==> src/rtl/generic_adapt_pkg.sv <==
// Shared types and constants for the generic DFE adaptation loop.
package generic_adapt_pkg;
    typedef enum logic [1:0] {
        IDLE    = 2'd0,
        ACQUIRE = 2'd1,
        TRACK   = 2'd2
    } adapt_state_e;

    localparam int DLEV_RESET = 8;
    localparam int CODE_MAX   = 15;
    localparam int NUM_CODES  = 5;
    localparam int HIST_W     = 4;

    typedef logic signed [5:0] vote_t;
endpackage

==> src/rtl/generic_vote_counter.sv <==
// Sign-sign vote over one parallel word: compares each error bit against the data bit LAG
// positions earlier (LAG=0 compares against the data bit itself, i.e. the dlev vote).
module generic_vote_counter
    import generic_adapt_pkg::*;
#(
    parameter int DATA_W = 16,
    parameter int LAG    = 0
) (
    input  logic [DATA_W-1:0] data,
    input  logic [DATA_W-1:0] err,
    input  logic [HIST_W-1:0] hist,
    input  logic              hist_valid,
    output vote_t             vote
);
    // Previous word's top bits sit below the current word so d[i-k] is ext[i+HIST_W-k].
    logic [DATA_W+HIST_W-1:0] ext;
    assign ext = {data, hist};

    always_comb begin
        vote = '0;
        for (int i = 0; i < DATA_W; i++) begin
            if (data[i] && (i >= LAG || hist_valid)) begin
                if (err[i] == ext[i+HIST_W-LAG]) vote = vote + 6'sd1;
                else                              vote = vote - 6'sd1;
            end
        end
    end
endmodule

==> src/rtl/generic_dfe_adapter.sv <==
// Sign-sign LMS adaptation of the dlev DAC code and four DFE tap codes,
// with a three-stage vote pipeline and periodic code updates.
module generic_dfe_adapter
    import generic_adapt_pkg::*;
#(
    parameter int DATA_W      = 16,
    parameter int CODE_W      = 4,
    parameter int ACC_W       = 12,
    parameter int PERIOD_LOG2 = 6,
    parameter int ACQ_UPDATES = 16
) (
    input  logic                clock,
    input  logic                reset,
    input  logic                enable,
    input  logic                load,
    input  logic [CODE_W-1:0]   dlev_init,
    input  logic [4*CODE_W-1:0] taps_init,
    input  logic [7:0]          threshold,
    input  logic [DATA_W-1:0]   data_rx,
    input  logic [DATA_W-1:0]   data_dlev,
    output logic [CODE_W-1:0]   dlev_dac,
    output logic [CODE_W-1:0]   dfe_taps_0,
    output logic [CODE_W-1:0]   dfe_taps_1,
    output logic [CODE_W-1:0]   dfe_taps_2,
    output logic [CODE_W-1:0]   dfe_taps_3,
    output logic [1:0]          state,
    output logic                locked,
    output logic                update_strobe
);
    localparam int SUM_W     = ACC_W + 1;
    localparam int ACQ_CNT_W = $clog2(ACQ_UPDATES + 1);
    localparam int ACC_LIM   = 2**(ACC_W-1) - 1;
    localparam logic signed [SUM_W-1:0] SUM_LIM = SUM_W'(ACC_LIM);
    localparam logic signed [ACC_W-1:0] ACC_POS = ACC_W'(ACC_LIM);
    localparam logic signed [ACC_W-1:0] ACC_NEG = -ACC_POS;

    adapt_state_e state_q, state_d;
    logic [DATA_W-1:0] rx1, err1;
    logic [HIST_W-1:0] hist1;
    logic v1, hv1, v2;
    vote_t vote_c [NUM_CODES];
    vote_t vote_q [NUM_CODES];
    logic signed [ACC_W-1:0] acc_q   [NUM_CODES];
    logic signed [ACC_W-1:0] acc_sat [NUM_CODES];
    logic signed [SUM_W-1:0] acc_sum [NUM_CODES];
    logic [CODE_W-1:0] code_q [NUM_CODES];
    logic [CODE_W-1:0] code_d [NUM_CODES];
    logic [PERIOD_LOG2-1:0] word_cnt;
    logic [ACQ_CNT_W-1:0] acq_cnt;
    logic signed [SUM_W-1:0] thr_s;
    logic active, close;

    assign active = enable && !load && (state_q != IDLE);
    assign close  = active && v2 && (word_cnt == '1);
    assign thr_s  = $signed({{(SUM_W-8){1'b0}}, threshold});

    for (genvar k = 0; k < NUM_CODES; k++) begin : g_vote
        generic_vote_counter #(.DATA_W(DATA_W), .LAG(k)) u_vote (
            .data(rx1), .err(err1), .hist(hist1), .hist_valid(hv1), .vote(vote_c[k])
        );
    end

    // Index 0 is dlev; taps only learn once the dlev loop has settled (TRACK).
    always_comb begin
        for (int k = 0; k < NUM_CODES; k++) begin
            acc_sum[k] = {acc_q[k][ACC_W-1], acc_q[k]};
            if (k == 0 || state_q == TRACK) acc_sum[k] = acc_sum[k] + SUM_W'(vote_q[k]);
            if (acc_sum[k] > SUM_LIM)       acc_sat[k] = ACC_POS;
            else if (acc_sum[k] < -SUM_LIM) acc_sat[k] = ACC_NEG;
            else                            acc_sat[k] = acc_sum[k][ACC_W-1:0];
            code_d[k] = code_q[k];
            if (acc_sum[k] > thr_s && code_q[k] != CODE_W'(CODE_MAX)) code_d[k] = code_q[k] + 1'b1;
            else if (acc_sum[k] < -thr_s && code_q[k] != '0)         code_d[k] = code_q[k] - 1'b1;
        end
    end

    always_comb begin
        state_d = state_q;
        if (load || !enable) state_d = IDLE;
        else begin
            case (state_q)
                IDLE:    state_d = ACQUIRE;
                ACQUIRE: if (close && acq_cnt == ACQ_CNT_W'(ACQ_UPDATES-1)) state_d = TRACK;
                default: state_d = state_q;
            endcase
        end
    end

    always_ff @(posedge clock) begin
        if (!reset) state_q <= IDLE;
        else        state_q <= state_d;
    end

    // Any inactive cycle (IDLE, load, enable low) discards everything in flight.
    always_ff @(posedge clock) begin
        if (!reset || !active) begin
            rx1 <= '0; err1 <= '0; hist1 <= '0;
            v1 <= 1'b0; hv1 <= 1'b0; v2 <= 1'b0;
            word_cnt <= '0; acq_cnt <= '0; update_strobe <= 1'b0;
            for (int k = 0; k < NUM_CODES; k++) begin
                vote_q[k] <= '0;
                acc_q[k]  <= '0;
            end
        end else begin
            rx1   <= data_rx;
            err1  <= data_dlev;
            hist1 <= rx1[DATA_W-1 -: HIST_W];
            v1    <= 1'b1;
            hv1   <= v1;
            v2    <= v1;
            for (int k = 0; k < NUM_CODES; k++) vote_q[k] <= vote_c[k];
            update_strobe <= close;
            if (v2) begin
                word_cnt <= word_cnt + 1'b1;
                for (int k = 0; k < NUM_CODES; k++) acc_q[k] <= close ? '0 : acc_sat[k];
                if (close && state_q == ACQUIRE) acq_cnt <= acq_cnt + 1'b1;
            end
        end
    end

    always_ff @(posedge clock) begin
        if (!reset) begin
            code_q[0] <= CODE_W'(DLEV_RESET);
            for (int k = 1; k < NUM_CODES; k++) code_q[k] <= '0;
        end else if (load) begin
            code_q[0] <= dlev_init;
            for (int k = 1; k < NUM_CODES; k++) code_q[k] <= taps_init[(k-1)*CODE_W +: CODE_W];
        end else if (close) begin
            for (int k = 0; k < NUM_CODES; k++) code_q[k] <= code_d[k];
        end
    end

    assign dlev_dac   = code_q[0];
    assign dfe_taps_0 = code_q[1];
    assign dfe_taps_1 = code_q[2];
    assign dfe_taps_2 = code_q[3];
    assign dfe_taps_3 = code_q[4];
    assign state      = state_q;
    assign locked     = (state_q == TRACK);
endmodule
==> config.mk <==
export PLATFORM = asap7
export DESIGN_NAME = generic_dfe_adapter
export DESIGN_NICKNAME = d
export VERILOG_FILES = /design/src/rtl/generic_adapt_pkg.sv /design/src/rtl/generic_vote_counter.sv /design/src/rtl/generic_dfe_adapter.sv
export SDC_FILE = /design/constraint.sdc
export NUM_CORES = 1
export LEC_CHECK = 0
export BUFFER_PORTS_ARGS = -buffer_cell BUFx3_ASAP7_75t_R
export CAP_MARGIN = 10
export CORE_ASPECT_RATIO = 0.9
export CORE_MARGIN = 2.5
export CORE_UTILIZATION = 40
export CORNER = BC
export CTS_CLUSTER_SIZE = 10
export DETAILED_ROUTE_END_ITERATION = 10
export PLACE_DENSITY_LB_ADDON = 0.05
export SYNTH_ARGS = -nofsm -noshare
export SYNTH_HDL_FRONTEND = slang
export SYNTH_SLANG_ARGS = --single-unit
==> constraint.sdc <==
# times in ps, capacitances in fF
create_clock -name clock -period 1455 [get_ports clock]
set_input_delay 218.25 -clock clock [delete_from_list [all_inputs] [get_ports clock]]
set_output_delay 218.25 -clock clock [all_outputs]
set_load 1 [all_outputs]
After elaboration in Yosys (flattened, before gate mapping)
Memory sizes are Yosys's and may differ from the RTL's. Cells that the tools add are included.

Add/sub/neg operators: 168. Order comparisons: 20. Equal/unequal tests: 90. Multiplexer cells: 225. Bitwise logic cells: 21. Reduce and logical (&&, ||, !) cells: 37.

Operators by type and width (count): $mux W6 (165); $add A6 B2 Y6 const B (75); $sub A6 B2 Y6 const B (75); $mux W12 (20); $eq A1 B1 Y1 (80); $mux W4 (20); $add A12 B6 Y13 (5); $gt A13 B12 Y1 const B (5); $gt A13 B9 Y1 (5); $lt A13 B12 Y1 const B (5); $lt A13 B13 Y1 (5); $mux W13 (4); $add A4 B1 Y4 const B (5); $logic_and A1 B1 Y1 (20); $ne A4 B4 Y1 const B (5); $or A1 B1 Y1 (20); $reduce_bool A4 Y1 (5); $sub A4 B1 Y4 const B (5); $mux W1 (14); $neg A8 Y13 (1); $add A6 B1 Y6 const B (1); $eq A6 B6 Y1 const B (1); $add A5 B1 Y5 const B (1); $eq A5 B4 Y1 const B (1); 12 further kinds (18).

Bits in registers: 52. Bits in writable memories: 110. Input port bits: 64. Output and inout port bits: 24. Logic and storage cells: 573. Memories kept: 3.

Memories: acc_q (depth 5, bits a word 12, rd ports 5, clocked after Yosys merged registers in 0, write ports 5, line generic_dfe_adapter.sv:43) `logic signed [ACC_W-1:0] acc_q [NUM_CODES];`; vote_q (depth 5, bits a word 6, rd ports 5, clocked after Yosys merged registers in 0, write ports 5, line generic_dfe_adapter.sv:42) `vote_t vote_q [NUM_CODES];`; code_q (depth 5, bits a word 4, rd ports 5, clocked after Yosys merged registers in 0, write ports 5, line generic_dfe_adapter.sv:46) `logic [CODE_W-1:0] code_q [NUM_CODES];`.

Depth between registers and ports, before layout
Gate-level depths: netlist of the first run.

Depth in word-level cells: 49. Mapped depth: 60. Mapped depth without buffers: 59.

Modules after synthesis
From an unflattened synthesis of the first run, not the netlist that was laid out.

Cell total of the unflattened synthesis: 3382. Area total of the unflattened synthesis: 392.464 um2.

Modules (own cells, without submodules): generic_dfe_adapter (times used 1, cells an instance 1586, area an instance 191.319 um2, sequential area each 47.239 um2); generic_vote_counter (g_vote[2].u_vote) (times used 1, cells an instance 425, area an instance 45.840 um2, sequential area each 0.000 um2); generic_vote_counter (g_vote[1].u_vote) (times used 1, cells an instance 370, area an instance 42.749 um2, sequential area each 0.000 um2); generic_vote_counter (g_vote[3].u_vote) (times used 1, cells an instance 340, area an instance 38.520 um2, sequential area each 0.000 um2); generic_vote_counter (g_vote[4].u_vote) (times used 1, cells an instance 340, area an instance 38.010 um2, sequential area each 0.000 um2); generic_vote_counter (g_vote[0].u_vote) (times used 1, cells an instance 321, area an instance 36.027 um2, sequential area each 0.000 um2).

Worst setup path before layout of the first run
Ideal clock, no wire load.

Path kind: register to register. From: register rx1[1]. To: memory vote_q[0][10] (netlist name). Setup time: 15.2 ps. Arrival: 1271.9 ps. Data required time: 1439.8 ps. Setup slack: 167.9 ps. Stages on the path, launching flop included: 59. Buffers on the path: 1. Period minus slack after synthesis: 1287.1 ps. Cell sequence: DFFHQNx1 -> BUFx2 -> NOR2x1 -> OR3x1 -> AO21x1 -> AND2x2 -> FAx1 -> NOR2x1 -> AO31x2 -> FAx1 -> NAND2x1 -> OA21x2 -> FAx1 -> FAx1 -> OR2x2 -> OA31x2 -> FAx1 -> NOR2x1 -> (+23 left out) -> INVx1 -> FAx1 -> AND2x2 -> AO21x1 -> INVx1 -> FAx1 -> NOR2x1 -> AO21x1 -> FAx1 -> XOR2x2 -> AND2x2 -> XNOR2x2 -> XNOR2x2 -> XNOR2x2 -> XOR2x2 -> XOR2x2 -> FAx1 -> AO21x1.

RTL lines: from (decl) (line generic_dfe_adapter.sv:38) `logic [DATA_W-1:0] rx1, err1;`; from (signal assigned) (line generic_dfe_adapter.sv:105) `rx1 <= data_rx;`; to (decl) (line generic_dfe_adapter.sv:42).

==> results.txt, run 1 <==
The run finished with clean final reports. The clock network burns 49.3% of the power. The worst setup path is captured at a flop. In this run the register-to-register setup slack is 59 ps.

Relative to the synthesized area, the layout overhead comes to 4.04%. The total length of routed wires came out at 7190 um. The launching element of the worst setup path is err1[0]. The most used flip-flop cell after synthesis is DFFHQNx1_ASAP7_75t_R. The proportion of layout cells with a drive suffix above 1 came out at 33.1%.

TritonCTS built the clock tree. The total power of the final layout came out at 0.469 mW. The maximum number of pins on one net before global-route repair is 60. The gate count of the mapped netlist is 2469. Counting stages on the worst path, the most repeated cell is FAx1_ASAP7_75t_R.

The number of buffer cells added on primary ports came out at 87. The largest incremental delay on the critical path came out at 65 ps. The share of synthesized registers carrying an async set or reset is 0%. The area inside the core boundary is 740 um2. In this run the horizontal extent of the chip is 33.9 um.

The number of cells on the worst reg-to-reg path came out at 57. The first-iteration detailed-routing DRC count came out at 357. In this run the most critical hold path is launched from v1. The worst register-to-register path begins at err1[0]. Setup repair after global routing left no endpoint under its margin. The clock period minus worst slack is 1396 ps. The proportion of power drawn by combinational gates came out at 13.7%.

The worst hold path terminates at v2. The largest individual stage delay along the critical path comes from the cell DFFHQNx1_ASAP7_75t_R. The first global-routing pass estimated 10900 um of wire. The max-capacitance violation count came out at 0.

In this run the critical register-to-register path is captured at vote_q[0][10]. The I/O pin count is 88. In this run the cell area of the synthesized design comes to 301 um2. Across every metal layer, demand over resource in global routing totals 8.14%. The detailed-route vias per instance came out at 7.88. The area share of the largest cell type after synthesis is 15.7%. The number of levels in the clock H-tree came out at 4. The number of search-and-repair iterations in the first detailed-routing pass came out at 4. The final estimated routing congestion in global placement came out at 0.570. The final clock skew is 8.38 ps.

Headroom to the max-slew limit came out at 37.2%. At the worst endpoint, the arrival time is 1453 ps. The worst hold path belongs to the class flop to flop. The share of the yosys chip area belonging to registers came out at 15.7%. By startpoint and endpoint, the worst setup path is classified as flop to flop. The floorplan row count is 95. Derived from the worst setup path, the maximum achievable clock frequency is 0.716 GHz. The leakage power figure came out at 228 nW. The number of clock buffers inserted by TritonCTS is 17. In the finished design, the share of the clock period the worst path needs comes to 95.9%.

The final instance area is 313 um2. Each instance of the synthesized netlist takes up on average 0.122 um2. The count of nets left with antenna violations after detail routing is 0. The final layout net count came out at 2701. The post-detailed-placement half-perimeter wirelength is 5580 um. The critical path required time is 1512 ps. The total clock sinks came out at 162. The final total negative setup slack came out at 0 ps. The hold violation count in the final report came out at 0. Once the floorplan was initialized, standard cells occupied 40.7% of the core. The instance count along the most critical hold path came out at 1. Summing over every cut layer, the via total after detailed routing is 21100. The clock tree buffer depth came out at 2. The actual transition at the worst max-transition pin is 201 ps. After detailed routing, the number of remaining DRC violations is 0. The total count of max-transition violations in the final report is 0. Setup violations remaining at the end of the flow were counted as 0.

The via count of the first global-routing pass is 19500. The number of antenna diodes in the final layout is 0. Clock-pin slew was measured on the worst setup and hold paths at 11 ps. Counting flops and latches in the post-synthesis netlist gives 162. The final-layout fill cell count came out at 3727. The power density of the placed cells came out at 1500 nW/um2. The number of different library cells in the post-synthesis netlist is 48. The buffers inserted during post-CTS setup optimization is 0. The height of the die is 31.0 um.

After synthesis, the cell types taking the most area are DFFHQNx1_ASAP7_75t_R 16%, FAx1_ASAP7_75t_R 14%, XNOR2x2_ASAP7_75t_R 10%. The area taken by flip-flops and latches is 47.2 um2. The internal power component came out at 0.342 mW.

The number of gates resized after CTS came out at 0. STA classifies the critical path startpoint as a flop. The total grt overflow came out at 0.

The source-to-sink clock delay at the later pin of the worst-skew pair is 67 ps. Summed over all instances, the cell type with the most area after synthesis is DFFHQNx1_ASAP7_75t_R. Once layout is complete, the utilization of the core stands at 42.3%.

The part of the power in registers is 37.0%. The die covers 1050 um2. The switching component of the power came out at 0.126 mW. The number of nets produced by synthesis is 2742. IR analysis of the VDD net gives a maximum drop of 0.00121 V. The post-detailed-placement cell area is 304 um2. Summing all multi-input logic gate instances after layout gives 227 um2.

The maximum fanout count along the critical path is 9. The cell sitting at the root of the clock tree is a BUFx8_ASAP7_75t_R. The per-cell routed wire length is 2.68 um. The count of hold buffers inserted by post-cts repair is 0. Yosys printed 2 warnings. The switching power as a share of total power is 26.9%.
## cell type report
| type | count | share of cell area, % |
|---|---|---|
| clock buffers | 22 | 2.16 |
| clock inverters | 10 | 0.624 |
| inverters | 318 | 4.45 |
| multi-input cells | 1830 | 72.7 |
| flip-flops and latches | 162 | 15.1 |
| well taps | 238 | 2.22 |
| repair buffers | 99 | 2.77 |
## flip-flops by register name, indices dropped and copies added, names as in the netlist, 2 cells and up
signal    flops
acc_q        60
acq_cnt       5
code_q       20
err1         16
hist1         4
rx1          16
state         2
vote_q       30
word_cnt      6
## through the flow
stage | worst slack [ps] | hold slack, ps | cells
floorplan | 168 | 32.8 | 2469
global placement | 83.3 | 34.3 | 2647
detailed placement | 62.8 | 34.0 | 2647
CTS | 58.2 | 34.0 | 2679
global route | 3.63 | 34.2 | 2679
finish | 59.0 | 33.7 | 2679
## cell usage after synthesis, types with 2 or more instances
| cell type | instances |
|---|---|
| XOR2x2_ASAP7_75t_R | 67 |
| AND2x2_ASAP7_75t_R | 129 |
| INVx1_ASAP7_75t_R | 318 |
| BUFx2_ASAP7_75t_R | 147 |
| XNOR2x2_ASAP7_75t_R | 193 |
| AO31x2_ASAP7_75t_R | 15 |
| NAND2x1_ASAP7_75t_R | 117 |
| NOR2x1_ASAP7_75t_R | 124 |
| AO21x1_ASAP7_75t_R | 211 |
| OAI22x1_ASAP7_75t_R | 21 |
| OA31x2_ASAP7_75t_R | 20 |
| OR4x1_ASAP7_75t_R | 42 |
| OA211x2_ASAP7_75t_R | 31 |
| NOR3x1_ASAP7_75t_R | 11 |
| AO221x1_ASAP7_75t_R | 10 |
| OR3x1_ASAP7_75t_R | 70 |
| AND3x1_ASAP7_75t_R | 71 |
| OA21x2_ASAP7_75t_R | 80 |
| DFFHQNx1_ASAP7_75t_R | 162 |
| BUFx3_ASAP7_75t_R | 4 |
| OA22x2_ASAP7_75t_R | 8 |
| AOI21x1_ASAP7_75t_R | 32 |
| OR5x1_ASAP7_75t_R | 7 |
| MAJx2_ASAP7_75t_R | 41 |
| NAND3x1_ASAP7_75t_R | 6 |
| AO32x1_ASAP7_75t_R | 30 |
| AND4x1_ASAP7_75t_R | 35 |
| OA33x2_ASAP7_75t_R | 9 |
| OR2x2_ASAP7_75t_R | 65 |
| BUFx6f_ASAP7_75t_R | 6 |
| AOI211x1_ASAP7_75t_R | 11 |
| AOI22x1_ASAP7_75t_R | 13 |
| BUFx4f_ASAP7_75t_R | 2 |
| AND5x1_ASAP7_75t_R | 10 |
| XNOR2x1_ASAP7_75t_R | 2 |
| AO222x2_ASAP7_75t_R | 3 |
| AO22x1_ASAP7_75t_R | 24 |
| AO33x2_ASAP7_75t_R | 2 |
| OAI21x1_ASAP7_75t_R | 95 |
| FAx1_ASAP7_75t_R | 209 |
| AO211x2_ASAP7_75t_R | 9 |
## worst max path at each step
stage / end / slack [ps] / cells past startpoint
CTS: vote_q[0][10] / 58 / 57
global route: vote_q[0][10] / 4 / 56
floorplan: vote_q[0][10] / 168 / 58
finish: vote_q[0][10] / 59 / 57
global placement: vote_q[0][10] / 83 / 57
detailed placement: vote_q[0][10] / 63 / 57
## kinds of logic after synthesis
logic type                 share of synthesized area [%]
xor gates and xnor gates                            14.0
adders and majority gates                           16.0
AOI/OAI and AO/OA                                   24.6
and+or+nand+nor                                     21.0
DFF                                                 15.7
buffers and inverters                               8.67
## routing by layer
| layer | routed length (um) | GRT usage (%) |
|---|---|---|
| M7 | 0 | 0 |
| M6 | 0 | 0 |
| M5 | 139 | 1.44 |
| M4 | 414 | 1.71 |
| M3 | 3600 | 16.8 |
| M2 | 3030 | 19.3 |
## critical path: cells and delay by family, from the launching register on
kind,cells,cell delay [ps]
adder cells (fa/ha/maj),16,549
AO/OA/AOI/OAI,13,262
AND/OR/NAND/NOR,16,249
XOR/XNOR,7,186
buffers and inverters,5,69
flip-flops,1,65
## cell usage in the layout, fill, tap and decap left out, types with 10 or more instances in the layout
cell type             instances
AO221x1_ASAP7_75t_R          10
AO32x1_ASAP7_75t_R           30
NOR2x1_ASAP7_75t_R          124
AND3x1_ASAP7_75t_R           71
AO31x2_ASAP7_75t_R           15
INVx1_ASAP7_75t_R           318
NAND2x1_ASAP7_75t_R         117
OAI21x1_ASAP7_75t_R          95
OA211x2_ASAP7_75t_R          31
OR3x1_ASAP7_75t_R            70
AOI22x1_ASAP7_75t_R          13
NOR3x1_ASAP7_75t_R           11
XNOR2x2_ASAP7_75t_R         193
AND5x1_ASAP7_75t_R           10
AO22x1_ASAP7_75t_R           24
AND4x1_ASAP7_75t_R           35
AND2x2_ASAP7_75t_R          129
DFFHQNx1_ASAP7_75t_R        162
AOI211x1_ASAP7_75t_R         11
FAx1_ASAP7_75t_R            209
MAJx2_ASAP7_75t_R            41
OAI22x1_ASAP7_75t_R          21
OR4x1_ASAP7_75t_R            42
AO21x1_ASAP7_75t_R          211
OR2x2_ASAP7_75t_R            65
AOI21x1_ASAP7_75t_R          32
OA21x2_ASAP7_75t_R           80
XOR2x2_ASAP7_75t_R           67
OA31x2_ASAP7_75t_R           20
BUFx16f_ASAP7_75t_R          16
BUFx3_ASAP7_75t_R            99
## power by group through the flow
| stage | sequential [mW] | combinational, mW | clock, mW |
|---|---|---|---|
| final | 0.174 | 0.0642 | 0.231 |
| after detailed placement | 0.179 | 0.0645 | 0 |
| after floorplan | 0.177 | 0.0549 | 0 |
| after global placement | 0.179 | 0.0642 | 0 |
| after global routing | 0.174 | 0.0672 | 0.241 |
| after CTS | 0.174 | 0.0647 | 0.236 |
Note: power is estimated with default switching activity, not from simulation.
==> inputs of run 2 (changes only) <==
--- a/config.mk
+++ b/config.mk
@@ -10,3 +10,3 @@
 export CORE_ASPECT_RATIO = 0.9
-export CORE_MARGIN = 2.5
+export CORE_MARGIN = 1.2
 export CORE_UTILIZATION = 40
==> constraint.sdc (replaced) <==
# times in ps, capacitances in fF
create_clock -name clock -period 1455 [get_ports clock]
set_input_delay 145.5 -clock clock [delete_from_list [all_inputs] [get_ports clock]]
set_output_delay 145.5 -clock clock [all_outputs]
set_load 1 [all_outputs]
==> run 2 against run 1 <==
Effect of this change:
- combinational power about the same
- fmax up 1.1%
- power about the same
- via count up 0.25%
- first-iteration DRC count up 10%
- global-route usage up 1.5 points
- worst hold slack better by 0.74 ps
- clock skew up 5.1 ps
==> results.txt, run 2 (synthesized netlist as in run 1, its figures left out) <==
The proportion of layout cells with a drive suffix above 1 came out at 33.1% (unchanged). The synthesis-to-layout area growth is 4.04% (about the same). The via count of the first global-routing pass is 19500 (+0.20%).

The area of the multi-input gates is 227 um2 (unchanged). The number of buffer cells added on primary ports is 87 (unchanged). The worst setup path is launched from a flop.

TritonCTS built the clock tree. The area taken by flip-flops and latches came to 47.2 um2 (unchanged). Setup repair after global routing left no endpoint under its margin. The largest registers in the layout are acc_q (60), vote_q (30), code_q (20).

The global-route usage over all layers came to 9.62% (+1.5 points). The first-iteration detailed-routing DRC count came out at 394 (+10%). The largest incremental delay on the critical path is 51 ps (-14 ps). The total length of routed wires is 7060 um (-1.8%).

The maximum fanout count along the critical path is 9 (unchanged). The maximum vdd ir drop is 0.00120 V (-0.96%). The buffers inserted during post-CTS setup optimization came out at 0 (unchanged). Clock tree synthesis selected as its root buffer the cell BUFx8_ASAP7_75t_R.

The global-route wire length before repair is 10700 um (-1.2%). The highest attainable clock frequency came out at 0.725 GHz (+1.1%). The maximum number of pins on one net before global-route repair was 59 (-1.7%). The clock-pin slew reported for the worst setup and hold paths after clock tree synthesis came out at 11 ps (about the same). The detailed-route vias per instance came to 7.90 (+0.25%).

The final estimated routing congestion in global placement is 0.581 (+2.0%). STA classifies the critical path endpoint as a flop. The count of vias placed by the detailed router is 21200 (+0.25%). The final setup violation count is 0 (unchanged). The area inside the core boundary came out at 740 um2 (unchanged). The proportion of power drawn by combinational gates was 13.7% (about the same). The total count of max-transition violations in the final report came out at 0 (unchanged). The starting density of the core came to 40.7% (unchanged). The per-cell routed wire length came out at 2.64 um (-1.8%).

The count of unresolved DRC violations after routing is 0 (unchanged). The switching component of the power came to 0.124 mW (-1.9%). The switching power as a share of total power came out at 26.4% (-0.50 points). In this run the worst hold path is classified as flop to flop. The part of the power in registers is 37.0% (about the same). The flop-to-flop setup slack came out at 75 ps (+16 ps). By instance count, the cell type seen most on the critical path is FAx1_ASAP7_75t_R. The final instance area came out at 313 um2 (about the same). The fraction of the cycle the final worst path needs came out at 94.9% (-1.1 points). The number of search-and-repair iterations in the first detailed-routing pass was 4 (unchanged). The flow ran to the end, and the final reports show no timing, DRC or antenna violations. The flip-flop count of the largest register, all copies and words added is 60 (unchanged). The source-to-sink clock delay at the later pin of the worst-skew pair was 68 ps (about the same). The clock group share of total power is 49.2% (about the same). The worst-case setup margin in the final layout came out at 74.8 ps (+15.7 ps). The worst path arrival time came out at 1434 ps (-19 ps). The final clock skew came out at 13.4 ps (+5.06 ps). The worst setup path is of the flop to flop kind.

The worst hold-check slack came out at 34.5 ps (+0.735 ps). The internal power component came out at 0.345 mW (+0.63%). The final total negative setup slack came out at 0 ps (unchanged). The total clock sinks is 162 (unchanged). The hold violation count in the final report came out at 0 (unchanged). The floorplan row count is 95 (unchanged). The antenna cell count came out at 0 (unchanged).

The total grt overflow was 0 (unchanged). The clock period minus worst slack is 1380 ps (-15.7 ps). The number of gates resized after CTS is 0 (unchanged). The number of levels in the clock H-tree was 4 (unchanged).

The post-detailed-placement cell area came to 304 um2 (unchanged). In the layout the commonest cells are 318 x INVx1_ASAP7_75t_R, 211 x AO21x1_ASAP7_75t_R, 209 x FAx1_ASAP7_75t_R, 193 x XNOR2x2_ASAP7_75t_R, 162 x DFFHQNx1_ASAP7_75t_R. More flip-flops sit in one register than any other, and that register is acc_q.

The I/O pin count is 88 (unchanged). The count of nets left with antenna violations after detail routing came out at 0 (unchanged). The remaining max-slew budget at the tightest pin is 29.3% (-8.0 points).

The height of the die came out at 28.4 um (-8.4%). The post-detailed-placement half-perimeter wirelength is 5470 um (-1.9%). The leakage power figure is 228 nW (about the same).

The number of clock buffers inserted by TritonCTS is 17 (unchanged). The area of the die came out at 889 um2 (-15%). The final-layout fill cell count is 3757 (+0.80%). The final layout net count is 2701 (unchanged). The critical path required time is 1509 ps (-3 ps). The actual transition at the worst max-transition pin is 226 ps (+25.5 ps). The count of hold buffers inserted by post-cts repair came out at 0 (unchanged).

The minimum setup slack after placement came to 74.6 ps (+11.8 ps). The library cell used most frequently in the layout, excluding fill and tap cells, is INVx1_ASAP7_75t_R. The slowest stage of the critical path belongs to the cell FAx1_ASAP7_75t_R. The clock tree buffer depth came out at 2 (unchanged). The max-capacitance violation count came to 0 (unchanged).

The power density of the placed cells is 1500 nW/um2 (about the same). The die width is 31.3 um (-7.7%).
==> run 2: path summary, 6_finish.rpt <==
path / start / cells past startpoint / endpoint
worst max-delay path: err1[0] / 58 / vote_q[0][10]
worst min-delay path: v1 / 1 / v2
worst max register to register: err1[0] / 58 / vote_q[0][10]
worst min register to register: v1 / 1 / v2
==> run 2: stage by stage <==
stage               cells  utilization [%]  total power, mW
global placement     2647             41.1            0.243
CTS                  2679             42.3            0.473
floorplan            2469                -            0.232
finish               2679             42.3            0.469
global route         2679             42.3            0.481
detailed placement   2647             41.1            0.243
==> run 2: power by group through the flow <==
stage | Clock, mW | Sequential, mW | Combinational (mW)
6_report | 0.231 | 0.174 | 0.0643
5_1_grt | 0.240 | 0.174 | 0.0671
4_1_cts | 0.234 | 0.174 | 0.0645
3_5_place_dp | 0 | 0.179 | 0.0644
3_3_place_gp | 0 | 0.179 | 0.0641
2_1_floorplan | 0 | 0.177 | 0.0549
==> run 2: area by class of cell <==
cell class | instances | share of cell area, %
multi-input combinational | 1830 | 72.7
clock buffer | 24 | 2.24
clock inverter | 8 | 0.554
inverter | 318 | 4.45
sequential | 162 | 15.1
timing repair buffer | 99 | 2.77
tap | 238 | 2.22
==> run 2: metal layers <==
layer  up-vias  wire (um)  GRT usage (%)
M1        7761          -              -
M2       12400       2950           23.1
M3         935       3570           20.0
M4         104        432           1.82
M5           0        113           1.54
M6           0          0              0
M7           -          0              0
==> run 2: critical path, delay by kind of cell, from the launching register on <==
| kind | cells | cell delay [ps] |
|---|---|---|
| compound gates | 13 | 257 |
| xor+xnor | 7 | 180 |
| fa+ha+maj | 16 | 546 |
| buf+inv | 6 | 91 |
| flops | 1 | 36 |
| simple gates | 16 | 249 |
==> inputs of run 3 (changes only) <==
- HOLD_SLACK_MARGIN: unset -> 3.0
- PLACE_DENSITY: unset -> 0.6
- PLACE_DENSITY_LB_ADDON: 0.05 -> unset
==> run 3 against run 2 <==
Effect of this change:
- worst hold slack lost 1.1 ps
- power down 0.93%
- routed wire length decreased by 9.0%
- final area about the same
- core utilization is essentially flat
- clock power decreased by 2%
- flip-flop and latch count did not move
- combinational power is 0.6% lower
- via count fell by 0.63%
- die area unchanged
==> results.txt, run 3 (synthesized netlist as in run 1, its figures left out) <==
For this design, the slowest cell found on the critical path is DFFHQNx2_ASAP7_75t_R. The startpoint identified for the worst hold timing path is v1. The antenna cell count came out at 0 (unchanged). The worst setup path is launched from a flop.

The die width is 31.3 um (unchanged). The area of the die is 889 um2 (unchanged). The highest attainable clock frequency came out at 0.718 GHz (-0.85%). The via count of the first global-routing pass came out at 19700 (+0.95%). The number of cells on the worst reg-to-reg path came to 57 (-1.7%). The path with the worst hold slack has its endpoint at v2. The final instance area is 313 um2 (about the same). The endpoint of the worst-slack reg-to-reg timing path is vote_q[0][10]. The fraction of the core area covered by cells at the end of the flow came out at 42.3% (about the same). The critical path required time is 1513 ps (+4 ps). Setup repair after global routing left no endpoint under its margin. The flip-flop count of the largest register, all copies and words added was 60 (unchanged). The global-route wire length before repair is 10100 um (-5.9%). The fraction of the cycle the final worst path needs came out at 95.7% (+0.82 points). The M3 wirelength from detailed routing is 3250 um (-8.9%).

The per-cell routed wire length was 2.40 um (-9.0%). The clock tree buffer depth came out at 2 (unchanged). The part of the power in registers came out at 37.4% (+0.4 points).

acc_q holds more flip-flops than any other register. The remaining max-slew budget at the tightest pin came to 40.6% (+11 points). The flop-to-flop setup slack is 63 ps (-12 ps).

The total count of max-transition violations in the final report came out at 0 (unchanged). The number of levels in the clock H-tree was 4 (unchanged). The M4 wire length is 444 um (+2.8%). The synthesis-to-layout area growth came to 3.95% (about the same). The clock period minus worst slack came out at 1392 ps (+11.9 ps). The count of hold buffers inserted by post-cts repair came to 0 (unchanged). The flow ran to the end, and the final reports show no timing, DRC or antenna violations. The detailed-route vias per instance was 7.84 (-0.71%).

The minimum setup slack after placement is 57.9 ps (-16.6 ps). The kind of capture point of the worst setup path is a flop. The final estimated routing congestion in global placement was 0.578 (-0.50%). The worst path arrival time came out at 1450 ps (+16 ps). The total clock sinks is 162 (unchanged).

The global-route usage over all layers is 8.78% (-0.84 points). The total placed cells including tap cells is 2649 (+0.076%). The source-to-sink clock delay at the later pin of the worst-skew pair came out at 69 ps (about the same). The final-layout fill cell count came out at 3635 (-3.2%). The largest incremental delay on the critical path is 58 ps (+7 ps). The final setup violation count is 0 (unchanged).

The maximum number of pins on one net before global-route repair came out at 59 (unchanged). The clock group share of total power came to 48.9% (-0.3 points). The floorplan row count came to 95 (unchanged).

The internal power component came out at 0.343 mW (-0.56%). TritonCTS built the clock tree. The post-detailed-placement cell area came out at 304 um2 (about the same). The maximum fanout count along the critical path is 9 (unchanged). The height of the die is 28.4 um (unchanged). The cell that appears most often on the critical path is FAx1_ASAP7_75t_R. The switching power as a share of total power came out at 26.1% (-0.28 points).

The root buffer cell chosen for the clock tree is BUFx8_ASAP7_75t_R. The number of buffer cells added on primary ports came out at 87 (unchanged). The proportion of power drawn by combinational gates came out at 13.8% (about the same). Leaving out fill and tap cells, the most frequent cells in the layout are 318 x INVx1_ASAP7_75t_R, 211 x AO21x1_ASAP7_75t_R, 209 x FAx1_ASAP7_75t_R, 193 x XNOR2x2_ASAP7_75t_R, 161 x DFFHQNx1_ASAP7_75t_R. The instance count along the most critical hold path is 1 (unchanged). The max-capacitance violation count is 0 (unchanged).

The largest registers in the layout are acc_q (60), vote_q (30), code_q (20). The critical path in this run is classified as flop to flop. The total power of the final layout came to 0.464 mW (-0.93%). The worst register-to-register path begins at err1[0]. The total grt overflow was 0 (unchanged). The count of vias placed by the detailed router is 21000 (-0.63%).

The final layout net count is 2703 (+0.074%). The final clock skew is 13.0 ps (-0.466 ps). The actual transition at the worst max-transition pin was 190 ps (-36.3 ps).

The maximum vdd ir drop came out at 0.00117 V (-2.5%). The post-layout instance count excluding filler cells came out at 2681 (+0.075%). The starting density of the core is 40.7% (unchanged).

The worst hold-check slack is 33.3 ps (-1.15 ps). The final total negative setup slack is 0 ps (unchanged). The length of routed wiring on M2 came out at 2590 um (-12%). The total length of routed wires came out at 6430 um (-9.0%).

The proportion of layout cells with a drive suffix above 1 is 33.2% (+0.096 points). The count of unresolved DRC violations after routing was 0 (unchanged). The power density of the placed cells came to 1490 nW/um2 (-0.83%). The I/O pin count came out at 88 (unchanged). The number of clock buffers inserted by TritonCTS is 17 (unchanged). The library cell used most frequently in the layout, excluding fill and tap cells, is INVx1_ASAP7_75t_R.

The hold violation count in the final report is 0 (unchanged). The count of nets left with antenna violations after detail routing came to 0 (unchanged). The leakage power figure came out at 228 nW (+0.11%).

The worst-case setup margin in the final layout came out at 62.9 ps (-11.9 ps). The first-iteration detailed-routing DRC count came out at 645 (+64%). The post-detailed-placement half-perimeter wirelength is 5080 um (-7.2%). The number of search-and-repair iterations in the first detailed-routing pass is 4 (unchanged). The switching component of the power is 0.121 mW (-2.0%).

The area inside the core boundary came out at 740 um2 (unchanged). The clock-pin slew reported for the worst setup and hold paths after clock tree synthesis was 11 ps (about the same). The path class of the tightest hold or removal check is flop to flop.
## run 3: cell types whose count changed in the layout (fill, tap and decap cells not counted)
cell | previous run | this run
INVx3_ASAP7_75t_R | 1 | 2
DFFHQNx2_ASAP7_75t_R | 0 | 1
BUFx12_ASAP7_75t_R | 0 | 2
CKINVDCx5p33_ASAP7_75t_R | 2 | 1
BUFx24_ASAP7_75t_R | 3 | 2
BUFx3_ASAP7_75t_R | 99 | 101
INVx6_ASAP7_75t_R | 1 | 3
BUFx2_ASAP7_75t_R | 2 | 0
CKINVDCx6p67_ASAP7_75t_R | 2 | 1
DFFHQNx1_ASAP7_75t_R | 162 | 161
## run 3: final cells by class
class	count	area (um2)	area share, %
inverter	318	13.9	4.45
multi-input combinational	1830	227	72.7
clock inverter	9	1.37	0.438
sequential	162	47.3	15.1
tap	238	6.94	2.22
clock buffer	23	6.88	2.20
timing repair buffer	101	8.84	2.83
## run 3: per-layer routing
metal / up-vias / track usage, % / part of all wire (%)
M1: 7761 / - / -
M2: 12100 / 21.2 / 40
M3: 1020 / 18.1 / 51
M4: 108 / 1.64 / 6.9
M5: 2 / 1.63 / 2.3
M6: 0 / 0 / 0.078
M7: - / 0 / 0
## run 3: worst max-delay path by stage
stage,startpoint,endpoint,slack [ps],cells past startpoint
after floorplan,rx1[1],vote_q[0][10],168,58
after CTS,err1[0],vote_q[0][10],55,57
after global placement,err1[0],vote_q[0][10],92,57
after detailed placement,err1[0],vote_q[0][10],58,57
final,err1[0],vote_q[0][10],63,57
after global routing,err1[0],vote_q[0][10],6,57
## run 3: power groups by stage
stage | Combinational [mW] | Clock, mW | Sequential, mW
6_report | 0.0639 | 0.227 | 0.173
3_5_place_dp | 0.0640 | 0 | 0.179
4_1_cts | 0.0641 | 0.230 | 0.174
5_1_grt | 0.0667 | 0.237 | 0.173
2_1_floorplan | 0.0549 | 0 | 0.177
3_3_place_gp | 0.0634 | 0 | 0.179
## run 3: repair_timing
item | in CTS | in global routing
setup endpoints to repair | 0 | 1
setup buffers | 0 | 0
resized for setup | 0 | 1
hold endpoints to repair | 0 | 0
## run 3: critical path: cells and delay by family (launching register included)
kind | cells | cell delay, ps
buffers and inverters | 5 | 69
adders and majority gates | 16 | 557
DFF | 1 | 58
AOI/OAI and AO/OA | 13 | 263
xor gates and xnor gates | 7 | 182
and+or+nand+nor | 16 | 250
